## config.mk

```make
export PLATFORM = ihp-sg13g2
export DESIGN_NAME = serial_pattern_sender_flat
export DESIGN_NICKNAME = d
export VERILOG_FILES = /design/src/rtl/serial_pattern_sender_if.sv /design/src/rtl/serial_pattern_sender.sv /design/src/flat_wrapper.sv
export SDC_FILE = /design/constraint.sdc
export NUM_CORES = 1
export LEC_CHECK = 0
export ABC_AREA = 0
export BUFFER_PORTS_ARGS = -buffer_cell sg13g2_buf_4
export CAP_MARGIN = 20
export CORE_AREA = 20 20 83 86
export DETAILED_ROUTE_END_ITERATION = 7
export DIE_AREA = 0 0 103 106
export GPL_ROUTABILITY_DRIVEN = 0
export GPL_TIMING_DRIVEN = 0
export PLACE_DENSITY_LB_ADDON = 0.1
export SLEW_MARGIN = 30
export SYNTH_ARGS = -nofsm -noshare
export SYNTH_HDL_FRONTEND = slang
export SYNTH_SLANG_ARGS = --single-unit
export TNS_END_PERCENT = 50
```

## constraint.sdc

```tcl
create_clock -name clk -period 1.8 [get_ports clk]
set_input_delay 0.18 -clock clk [delete_from_list [all_inputs] [get_ports clk]]
set_output_delay 0.18 -clock clk [all_outputs]
set_load 0.005 [all_outputs]
```

## src/rtl/serial_pattern_sender_if.sv

```systemverilog
// Handshake and serial-output bundle for serial_pattern_sender.
// The master side offers words and auto requests; the slave side sends the bits.
interface serial_pattern_sender_if #(
  parameter int unsigned WIDTH = 4
);
  logic             in_valid;
  logic [WIDTH-1:0] data;
  logic             in_ready;
  logic             auto_start;
  logic             out;
  logic             out_valid;
  logic             busy;
  logic             done;

  modport master (
    output in_valid, data, auto_start,
    input  in_ready, out, out_valid, busy, done
  );

  modport slave (
    input  in_valid, data, auto_start,
    output in_ready, out, out_valid, busy, done
  );
endinterface

```

## src/rtl/serial_pattern_sender.sv

```systemverilog
// MSB-first serialiser for single words, or for an auto sequence that counts 1..2^WIDTH-1.
// An optional idle gap follows each word; done pulses once per manual word or once per sequence.
module serial_pattern_sender #(
  parameter int unsigned WIDTH = 4,
  parameter int unsigned GAP   = 0
) (
  input logic                   clk,
  input logic                   rst_n,
  serial_pattern_sender_if.slave bus
);

  typedef enum logic [1:0] {IDLE, SHIFT, PAUSE} state_t;

  localparam logic [3:0]       BIT_LAST = 4'(WIDTH - 1);
  localparam logic [3:0]       GAP_LAST = 4'(GAP - 1);
  localparam logic [WIDTH-1:0] ALL_ONES = '1;
  localparam logic [WIDTH-1:0] ONE      = WIDTH'(1);

  state_t           state, state_nxt;
  logic             auto_flag;
  logic [WIDTH-1:0] shreg;
  logic [WIDTH-1:0] counter;
  logic [3:0]       bit_cnt;
  logic [3:0]       gap_cnt;
  logic             done_r;

  logic start_auto, start_manual, last_bit, gap_last, word_end, seq_more;

  always_comb begin
    start_auto   = (state == IDLE) && bus.auto_start;
    start_manual = (state == IDLE) && bus.in_valid && !bus.auto_start;
    last_bit     = (state == SHIFT) && (bit_cnt == BIT_LAST);
    gap_last     = (state == PAUSE) && (gap_cnt == GAP_LAST);
    word_end     = (GAP == 0) ? last_bit : gap_last;
    seq_more     = auto_flag && (counter != ALL_ONES);
  end

  always_ff @(posedge clk or negedge rst_n) begin
    if (!rst_n) state <= IDLE;
    else        state <= state_nxt;
  end

  always_comb begin
    state_nxt = state;
    case (state)
      IDLE:  if (start_auto || start_manual) state_nxt = SHIFT;
      SHIFT: if (last_bit) state_nxt = (GAP != 0) ? PAUSE : (seq_more ? SHIFT : IDLE);
      PAUSE: if (gap_last) state_nxt = seq_more ? SHIFT : IDLE;
      default: state_nxt = IDLE;
    endcase
  end

  // Word-end handling is placed last so it overrides the plain shift on the final bit.
  always_ff @(posedge clk or negedge rst_n) begin
    if (!rst_n) begin
      auto_flag <= 1'b0;
      shreg     <= '0;
      counter   <= '0;
      bit_cnt   <= '0;
      gap_cnt   <= '0;
      done_r    <= 1'b0;
    end else begin
      done_r <= word_end && !seq_more;

      if (start_auto) begin
        counter   <= ONE;
        shreg     <= ONE;
        auto_flag <= 1'b1;
        bit_cnt   <= '0;
      end else if (start_manual) begin
        shreg   <= bus.data;
        bit_cnt <= '0;
      end else if (state == SHIFT) begin
        shreg   <= shreg << 1;
        bit_cnt <= bit_cnt + 4'd1;
      end

      if (last_bit)
        gap_cnt <= '0;
      else if (state == PAUSE)
        gap_cnt <= gap_cnt + 4'd1;

      if (word_end) begin
        if (seq_more) begin
          counter <= counter + ONE;
          shreg   <= counter + ONE;
          bit_cnt <= '0;
        end else begin
          auto_flag <= 1'b0;
        end
      end
    end
  end

  always_comb begin
    bus.in_ready  = (state == IDLE);
    bus.out_valid = (state == SHIFT);
    bus.out       = (state == SHIFT) && shreg[WIDTH-1];
    bus.busy      = (state != IDLE);
    bus.done      = done_r;
  end

endmodule

```

## src/flat_wrapper.sv

```systemverilog
// flat-port wrapper written by rule: the top's interface ports become plain ports
module serial_pattern_sender_flat 
#(
  parameter int unsigned WIDTH = 4,
  parameter int unsigned GAP   = 0
)
  (clk, rst_n, bus_in_valid, bus_data, bus_auto_start, bus_in_ready, bus_out, bus_out_valid, bus_busy, bus_done);
  serial_pattern_sender_if #(.WIDTH(WIDTH)) bus_i ();
  input logic clk;
  input logic rst_n;
  input wire logic [$bits(bus_i.in_valid)-1:0] bus_in_valid;
  input wire logic [$bits(bus_i.data)-1:0] bus_data;
  input wire logic [$bits(bus_i.auto_start)-1:0] bus_auto_start;
  output wire logic [$bits(bus_i.in_ready)-1:0] bus_in_ready;
  output wire logic [$bits(bus_i.out)-1:0] bus_out;
  output wire logic [$bits(bus_i.out_valid)-1:0] bus_out_valid;
  output wire logic [$bits(bus_i.busy)-1:0] bus_busy;
  output wire logic [$bits(bus_i.done)-1:0] bus_done;
  assign bus_i.in_valid = bus_in_valid;
  assign bus_i.data = bus_data;
  assign bus_i.auto_start = bus_auto_start;
  assign bus_in_ready = bus_i.in_ready;
  assign bus_out = bus_i.out;
  assign bus_out_valid = bus_i.out_valid;
  assign bus_busy = bus_i.busy;
  assign bus_done = bus_i.done;
  serial_pattern_sender #(.WIDTH(WIDTH), .GAP(GAP)) u_core (.clk(clk), .rst_n(rst_n), .bus(bus_i));
endmodule
```

==> run metrics, run 1 <==
Synth Flop Type=dfrbpq_1; Peak supply drop=between 1.5 and 2 mV; commonest non-fill, non-tap cell in the layout=dfrbpq_1; row cnt=16; Core Box Area=3774 um2; period utilisation layout=between 70% and 80%; post-route ant nets=0; post-synth net total=88; vias in the first global route=between 600 and 700; CP top delay family=buffers and inverters; Mapped Avg Cell Area=roughly 18 um2; Final Setup Violations=0; post-layout min period=roughly 1.3 ns; DR iter-0 viols=77; Post-CTS Setup Inserts=0; kind of critical path=flip-flop to output port; Startpoint Class=flip-flop; CP Buf/Inv Count=5; Inserted Clock Buffers=5; root buf cell=buf_2; final wirelength=2460 um; Clock Latency Late Sink=~0.18 ns; worst endpoint required time=1.62 ns; tap cells=0; max-slew violations=0; largest net degree at the start of global routing=9; drt wl/cell=approximately 24 um; crit end category=output port; Yosys cell types=21; Ant. Diodes=0; yosys warns=1; post-DP HPWL=1827 um; PwrDens=348.2 nW/um2; type of the worst min-delay path=primary input to flip-flop; Slew HR=between 80% and 90%; setup TNS=0 ns; fin nets=111; hold_buf cts=0; Mapped Cells=80; PortBufs=12; pin slew with the least headroom to its limit=around 0.35 ns; flops & latches, synth=15; Max Fclk=between 700 and 800 MHz; clk sink count=15; Worst path most repeated cell=buf_1; via-per-instance ratio=approximately 6.4; Critical-path top delay cell=dfrbpq_1; CTS Buffer Depth=2; status=completed; share of cells above drive strength 1=about 20%; DRC violations left=0; gr ovfl total=0; Worst path max stage delay=roughly 0.2 ns; CTS resizes=0; initial antenna violation count=0; RSZ-0062 raised after global routing=false; first-pass GRT wire length=between 4000 and 5000 um; Setup Skew=roughly 0.0055 ns; max-fanout violation count=0; fin cells=about 100; Tot GR Track Use=roughly 3.6%; Pleak=around 140 nW; crit-path cells=buf_1 -> inv_1 -> buf_1 -> buf_1 -> buf_4; CP Data Arrival Time=between 1 and 1.5 ns; CP Max Fanout=8; Fin. Hold Viols=0; die area=around 11,000 um2; Seq/Total Area, Yosys=approximately 52%; 1st-pass router iterations=4; H-tree depth=2; clock-pin slew on the worst setup and hold paths=~0.05 ns; MaxCap Viol Count=0; Initial Util=37.16%; most frequent cells in the layout=dfrbpq_1 (15), buf_4 (12), nand2_1 (7), o21ai_1 (7), buf_1 (6); Die Ht=~110 um; die width=103 um; Ports=13; Area Overhead vs Synth=18.11%; via count=~650; placed cells=between 90 and 100; Cell Area, Synth=roughly 1400 um2; CTS tree=done
## power breakdown
part           internal [W]  switching, W   total, W
sequential         0.000426             0   0.000426
combinational     0.0000116    0.00000988  0.0000215
clock             0.0000565     0.0000730   0.000130
## synth_stat cells, types with 2 or more instances
master / n / area share [%]
inv_1: 4 / 1.6
mux2_1: 5 / 6.5
xnor2_1: 2 / 2.1
nand2_1: 7 / 3.6
o21ai_1: 7 / 4.5
a22oi_1: 5 / 3.9
and2_1: 3 / 1.9
dfrbpq_1: 15 / 52
and4_1: 2 / 2.1
xor2_1: 2 / 2.1
buf_1: 2 / 1.0
a21o_1: 4 / 3.6
nor2_1: 4 / 2.1
nand3_1: 5 / 3.2
nor3_1: 3 / 1.9
nand4_1: 2 / 1.6
a21oi_1: 4 / 2.6
## state kept, by name, indices dropped and copies added (netlist names)
| signal | cells |
|---|---|
| u_core.bit_cnt | 4 |
| u_core.counter | 4 |
| u_core.shreg | 4 |
| u_core.auto_flag | 1 |
| u_core.bus.done | 1 |
| u_core.state | 1 |
## worst reg2reg max path, stage by stage, from the launching register on
cell and delay [ns]:
dfrbpq_1 0.20, buf_1 0.16, nand4_1 0.35, o21ai_1 0.16, and2_1 0.11
## cells by family after synthesis
group | after synthesis | synth area share, %
flip-flops | 15 | 52.40
AND/OR/NAND/NOR | 30 | 19.80
XOR/XNOR | 4 | 4.140
AO/OA/AOI/OAI | 20 | 14.61
buffers and inverters | 6 | 2.588
multiplexers | 5 | 6.469
## per-stage QoR
stage	hold slack [ns]	setup WS (ns)	total power (W)	instance area, um2	util (%)
global placement	0.3015	0.7324	0.0004513	1577	41.78
CTS	0.2208	0.5221	0.0005809	1657	43.89
floorplan	0.2770	0.8700	0.0004365	1403	-
global route	0.2216	0.4231	0.0005984	1657	43.89
detailed placement	0.3083	0.7172	0.0004524	1606	42.55
finish	0.2260	0.5375	0.0005768	1657	43.89
## layer usage
layer	global-route usage [%]	up-vias	part of all wire (%)	wire [um]
Metal3	6.188	5	49	1200
Metal1	-	340	-	-
Metal2	8.598	307	50	1235
Metal5	0	-	0	0
Metal4	0	0	0.98	24
## final cells by class
type | count | area, um2
Clock buffer | 5 | 45.36
Inverter | 4 | 21.77
Sequential cell | 15 | 734.8
Buffer | 2 | 14.52
Timing Repair Buffer | 16 | 203.2
Multi-Input combinational cell | 59 | 631.4
Fill cell | 232 | 2117
Clock inverter | 1 | 5.443
## worst paths after layout
check	from	endpoint	slack, ns	depth (start not counted)
max	u_core.state[0]	bus_in_ready	0.54	5
min	bus_auto_start	u_core.auto_flag	0.23	3
max reg2reg	u_core.state[0]	u_core.shreg[1]	0.71	4
min reg2reg	u_core.auto_flag	u_core.auto_flag	0.33	2
max in group asynchronous	rst_n	u_core.shreg[0]	1.07	3
min in group asynchronous	rst_n	u_core.counter[2]	0.42	2
Power figures use the tool's default switching activity.
==> run 2: changes to the inputs <==
clock period = 1.3 ns   (was 1.8 ns; I/O delays follow)
==> run metrics, run 2 (synthesis gave the netlist of run 1 again) <==
Area Overhead vs Synth=18.24%; R2R cell count=4 (unchanged); final wirelength=2460 um (unchanged); MaxCap Viol Count=0 (unchanged); pre-CTS WS=0.2172 ns (-0.5000 ns); Ports=13 (unchanged); Sw Ratio=14.39% (+0.016 points); Critical-path top delay cell=dfrbpq_1; clk sink count=15 (unchanged); post-layout min period=between 1 and 1.5 ns; Worst path most repeated cell=buf_1; max-slew violations=0 (unchanged); worst setup path start=u_core.state[0]; worst endpoint required time=1.17 ns (-0.45 ns); DR iter-0 viols=78 (+1.3%); fin nets=111 (unchanged); die area=10,920 um2 (unchanged); die width=103 um (unchanged); post-DP HPWL=1827 um (unchanged); initial antenna violation count=0 (unchanged); reg-to-reg slack, setup=0.21 ns (-0.50 ns); Regs by FF count=u_core.bit_cnt: 4 flops, u_core.counter: 4 flops, u_core.shreg: 4 flops; CP Max Fanout=8 (unchanged); Slew HR=86.06% (about the same); crit-path cells=buf_1 -> inv_1 -> buf_1 -> buf_2 -> buf_4; tap cells=0 (unchanged); kind of critical path=flip-flop to output port; Pleak=140.9 nW (about the same); Die Ht=106 um (unchanged); gr ovfl total=0 (unchanged); commonest non-fill, non-tap cell in the layout=dfrbpq_1; RSZ-0062 raised after global routing=false; clock-pin slew on the worst setup and hold paths=0.05 ns (about the same); status=completed; first-pass GRT wire length=4053 um (unchanged); PwrDens=481.6 nW/um2 (+38%); reg2reg end=u_core.shreg[1]; H-tree depth=2 (unchanged); CTS tree=done; Max Fclk=873.7 MHz; Inserted Clock Buffers=5 (unchanged); combinational power share=3.7% (about the same); via-per-instance ratio=6.382 (-0.15%); PortBufs=12 (unchanged); root buf cell=buf_2; hold_buf cts=0 (unchanged); crit end category=output port; final worst slack=0.1554 ns (-0.3821 ns); row cnt=16 (unchanged); period utilisation layout=88.05%; DRC violations left=0 (unchanged); 1st-pass router iterations=4 (unchanged); internal cell power=0.0006836 W (+38%); Tot GR Track Use=3.612% (unchanged); Worst path max stage delay=0.20 ns (about the same); via count=651 (-0.15%); Ant. Diodes=0 (unchanged); Fin. Hold Viols=0 (unchanged); largest net degree at the start of global routing=9 (unchanged); FF-to-FF Start=u_core.state[0]; clock power share=22.5% (about the same); CTS Buffer Depth=2 (unchanged); Peak supply drop=2.222 mV (+46%); crit path to=bus_in_ready; placed cell areas=1606 um2 (unchanged); final instance area=1658 um2 (+0.11%); Core Box Area=3774 um2 (unchanged); Clock Latency Late Sink=0.18 ns (about the same); Startpoint Class=flip-flop; Setup Skew=0.005511 ns (-0.00000007000 ns); drt wl/cell=24.12 um (unchanged); pin slew with the least headroom to its limit=0.3495 ns (-0.0002391 ns); sw power=0.0001149 W (+39%); share of cells above drive strength 1=20.59% (+0.98 points); CP Data Arrival Time=1.01 ns (-0.07 ns); Final Setup Violations=0 (unchanged); most frequent cells in the layout=dfrbpq_1 (15), buf_4 (12), nand2_1 (7), o21ai_1 (7), buf_2 (6); post-route ant nets=0 (unchanged); type of the worst min-delay path=primary input to flip-flop; Reg power frac=73.8% (about the same); max-fanout violation count=0 (unchanged); vias in the first global route=660 (unchanged); setup TNS=0 ns (unchanged); Initial Util=37.16% (unchanged)
## run 2: cell count changes in the layout (fill, tap and decap cells not counted)
cell   change
buf_1      -1
buf_2      +1
## run 2: what timing repair did
item,in CTS,in global routing
setup buffers,0,0
endpoints found under the setup margin,0,1
resized for setup,0,1
## run 2: per-stage QoR
| stage | utilization [%] | power, W | hold WS [ns] | std cells |
|---|---|---|---|---|
| 6_report | 43.94 | 0.0007987 | 0.1756 | 102 |
| 5_1_grt | 43.94 | 0.0008285 | 0.1716 | 102 |
| 4_1_cts | 43.89 | 0.0008044 | 0.1708 | 102 |
| 3_5_place_dp | 42.55 | 0.0006264 | 0.3083 | 96 |
| 3_3_place_gp | 41.78 | 0.0006248 | 0.3015 | 92 |
| 2_1_floorplan | - | 0.0006043 | 0.2270 | 80 |
## run 2: layout make-up
class / count / area (um2)
Fill cell: 231 / 2116
Sequential cell: 15 / 734.8
Multi-Input combinational cell: 59 / 631.4
Timing Repair Buffer: 16 / 205.0
Clock buffer: 5 / 45.36
Inverter: 4 / 21.77
Buffer: 2 / 14.52
Clock inverter: 1 / 5.443
## run 2: worst min path at each step
stage	slack, ns	depth (start not counted)	end	startpoint
after global routing	0.17	3	u_core.auto_flag	bus_auto_start
after global placement	0.30	2	u_core.auto_flag	u_core.auto_flag
after detailed placement	0.31	2	u_core.auto_flag	u_core.auto_flag
final	0.18	3	u_core.auto_flag	bus_auto_start
after floorplan	0.23	0	u_core.auto_flag	rst_n
after CTS	0.17	3	u_core.auto_flag	bus_auto_start
## run 2: power groups by stage
| stage | sequential (W) | clock, W | combinational [W] |
|---|---|---|---|
| 6_report | 0.000589 | 0.000179 | 0.0000298 |
| 5_1_grt | 0.000588 | 0.000208 | 0.0000326 |
| 4_1_cts | 0.000589 | 0.000185 | 0.0000302 |
| 3_5_place_dp | 0.000597 | 0 | 0.0000298 |
| 3_3_place_gp | 0.000597 | 0 | 0.0000281 |
| 2_1_floorplan | 0.000597 | 0 | 0.00000719 |
## run 2: metal layers
metal	part of all wire, %	wire [um]	track usage, %
Metal2	50	1232	8.598
Metal4	1.3	31	0
Metal5	0	0	0
Metal3	49	1197	6.188
## run 2: worst max-delay path, delay by kind of cell (launching register included)
family | cells | cell delay (ns)
flops | 1 | 0.20
buf+inv | 5 | 0.64
==> run 3: changes to the inputs <==
BUFFER_PORTS_ARGS = default   (was -buffer_cell sg13g2_buf_4)
CTS_BUF_LIST = sg13g2_buf_8   (was default)
CTS_CLUSTER_SIZE = 6   (was default)
DONT_BUFFER_PORTS = 1   (was default)
==> run metrics, run 3 (synthesis gave the netlist of run 1 again) <==
kind of critical path=flip-flop to flip-flop; setup TNS=0 ns (unchanged); placed cell areas=1417 um2 (-12%); sw power=0.0001333 W (+16%); clock power share=40.8% (+18 points); Clock Latency Late Sink=0.14 ns (-0.04 ns); Fin. Hold Viols=0 (unchanged); H-tree depth=2 (unchanged); post-layout min period=1.094 ns (-0.05064 ns); largest net degree at the start of global routing=16 (+7); worst endpoint required time=1.32 ns (+0.15 ns); Inserted Clock Buffers=5 (unchanged); Core Util, Final=40.82% (-3.1 points); tap cells=0 (unchanged); Sw Ratio=13.11% (-1.3 points); Die Ht=106 um (unchanged); initial antenna violation count=0 (unchanged); Max Fclk=914.1 MHz (+4.6%); vias in the first global route=624 (-5.5%); CP Max Fanout=8 (unchanged); drt wl/cell=25.31 um (+4.9%); combinational power share=0.8% (-2.9 points); PortBufs=0 (-12); crit end category=flip-flop; Core Box Area=3774 um2 (unchanged); Worst path max stage delay=0.35 ns (+0.15 ns); Pleak=147.9 nW (+4.9%); share of cells above drive strength 1=9.091% (-11 points); final instance area=1540 um2 (-7.1%); gr ovfl total=0 (unchanged); DR iter-0 viols=35 (-55%); crit-path cells=buf_1 -> nand4_1 -> o21ai_1 -> and2_1; root buf cell=buf_8; CP Data Arrival Time=1.12 ns (+0.11 ns); Ant. Diodes=0 (unchanged); period utilisation layout=84.15% (-3.9 points); max-slew violations=0 (unchanged); Ports=13 (unchanged); MaxCap Viol Count=0 (unchanged); Regs by FF count=u_core.bit_cnt: 4 flops, u_core.counter: 4 flops, u_core.shreg: 4 flops; Setup Skew=0.0008174 ns (-0.004693 ns); status=completed; Slew HR=86.02% (about the same); final wirelength=2227 um (-9.5%); row cnt=16 (unchanged); Post-CTS Setup Inserts=0 (unchanged); Tot GR Track Use=3.487% (-0.13 points); CTS resizes=0 (unchanged); fin nets=97 (-13%); Critical-path top delay cell=nand4_1; die area=10,920 um2 (unchanged); first-pass GRT wire length=3895 um (-3.9%); via count=569 (-13%); Area Overhead vs Synth=9.832%; Initial Util=37.16% (unchanged); clock-pin slew on the worst setup and hold paths=0.02 ns (-0.03 ns); PwrDens=659.9 nW/um2 (+37%); post-DP HPWL=1685 um (-7.8%); via-per-instance ratio=6.466 (+1.3%); CTS Buffer Depth=2 (unchanged); DRC violations left=0 (unchanged); Reg power frac=58.4% (-15 points); 1st-pass router iterations=3 (-1); CTS tree=done; post-route ant nets=0 (unchanged); type of the worst min-delay path=primary input to asynchronous set/reset pin; hold_buf cts=0 (unchanged); Peak supply drop=2.457 mV (+11%); clk sink count=15 (unchanged); most frequent cells in the layout=dfrbpq_1 (15), nand2_1 (7), o21ai_1 (7); max-fanout violation count=0 (unchanged); Startpoint Class=flip-flop; pin slew with the least headroom to its limit=0.3506 ns (+0.001159 ns); die width=103 um (unchanged); RSZ-0062 raised after global routing=false; Final Setup Violations=0 (unchanged); commonest non-fill, non-tap cell in the layout=dfrbpq_1; internal cell power=0.0008831 W (+29%)
==> run 3: power groups by stage <==
stage	logic, W	clock network, W	registers [W]
CTS	0.00000831	0.000422	0.000593
floorplan	0.00000719	0	0.000597
global placement	0.00000817	0	0.000597
global route	0.00000914	0.000446	0.000593
finish	0.00000822	0.000415	0.000593
detailed placement	0.00000820	0	0.000597
==> run 3: critical path: cells and delay by family, from the launching register on <==
family,cells,cell delay (ns)
buffers and inverters,1,0.16
AOI/OAI and AO/OA,1,0.16
DFF,1,0.19
and+or+nand+nor,2,0.46
==> run 3: final cells by class <==
type,count,area [um2]
Inverter,4,21.77
Clock buffer,5,117.9
Timing Repair Buffer,2,14.52
Fill cell,236,2234
Multi-Input combinational cell,59,631.4
Buffer,2,14.52
Clock inverter,1,5.443
Sequential cell,15,734.8
==> run 3: worst paths after layout <==
| check | from | to | slack, ns | cells past startpoint |
|---|---|---|---|---|
| max | u_core.state[0] | u_core.shreg[1] | 0.21 | 4 |
| min | rst_n | u_core.counter[2] | 0.09 | 0 |
| max reg2reg | u_core.state[0] | u_core.shreg[1] | 0.21 | 4 |
| min reg2reg | u_core.auto_flag | u_core.auto_flag | 0.32 | 2 |
| max in group asynchronous | rst_n | u_core.bit_cnt[3] | 1.19 | 0 |
| min in group clk | bus_auto_start | u_core.auto_flag | 0.13 | 2 |
==> run 3: stage by stage <==
| step | std cells | hold slack [ns] | setup WS, ns | power, W |
|---|---|---|---|---|
| final | 88 | 0.08922 | 0.2060 | 0.001016 |
| after global routing | 88 | 0.08377 | 0.08802 | 0.001048 |
| after CTS | 88 | 0.08943 | 0.1834 | 0.001023 |
| after detailed placement | 82 | 0.2363 | 0.1974 | 0.0006053 |
| after global placement | 80 | 0.2354 | 0.2127 | 0.0006052 |
| after floorplan | 80 | 0.2270 | 0.3700 | 0.0006043 |
==> run 3: routing by layer <==
layer / GRT usage, % / vias up / wire length [um]
Metal5: 0 / - / 0
Metal4: 0 / 0 / 18
Metal3: 6.024 / 2 / 1140
Metal2: 8.230 / 253 / 1067
Metal1: - / 314 / -
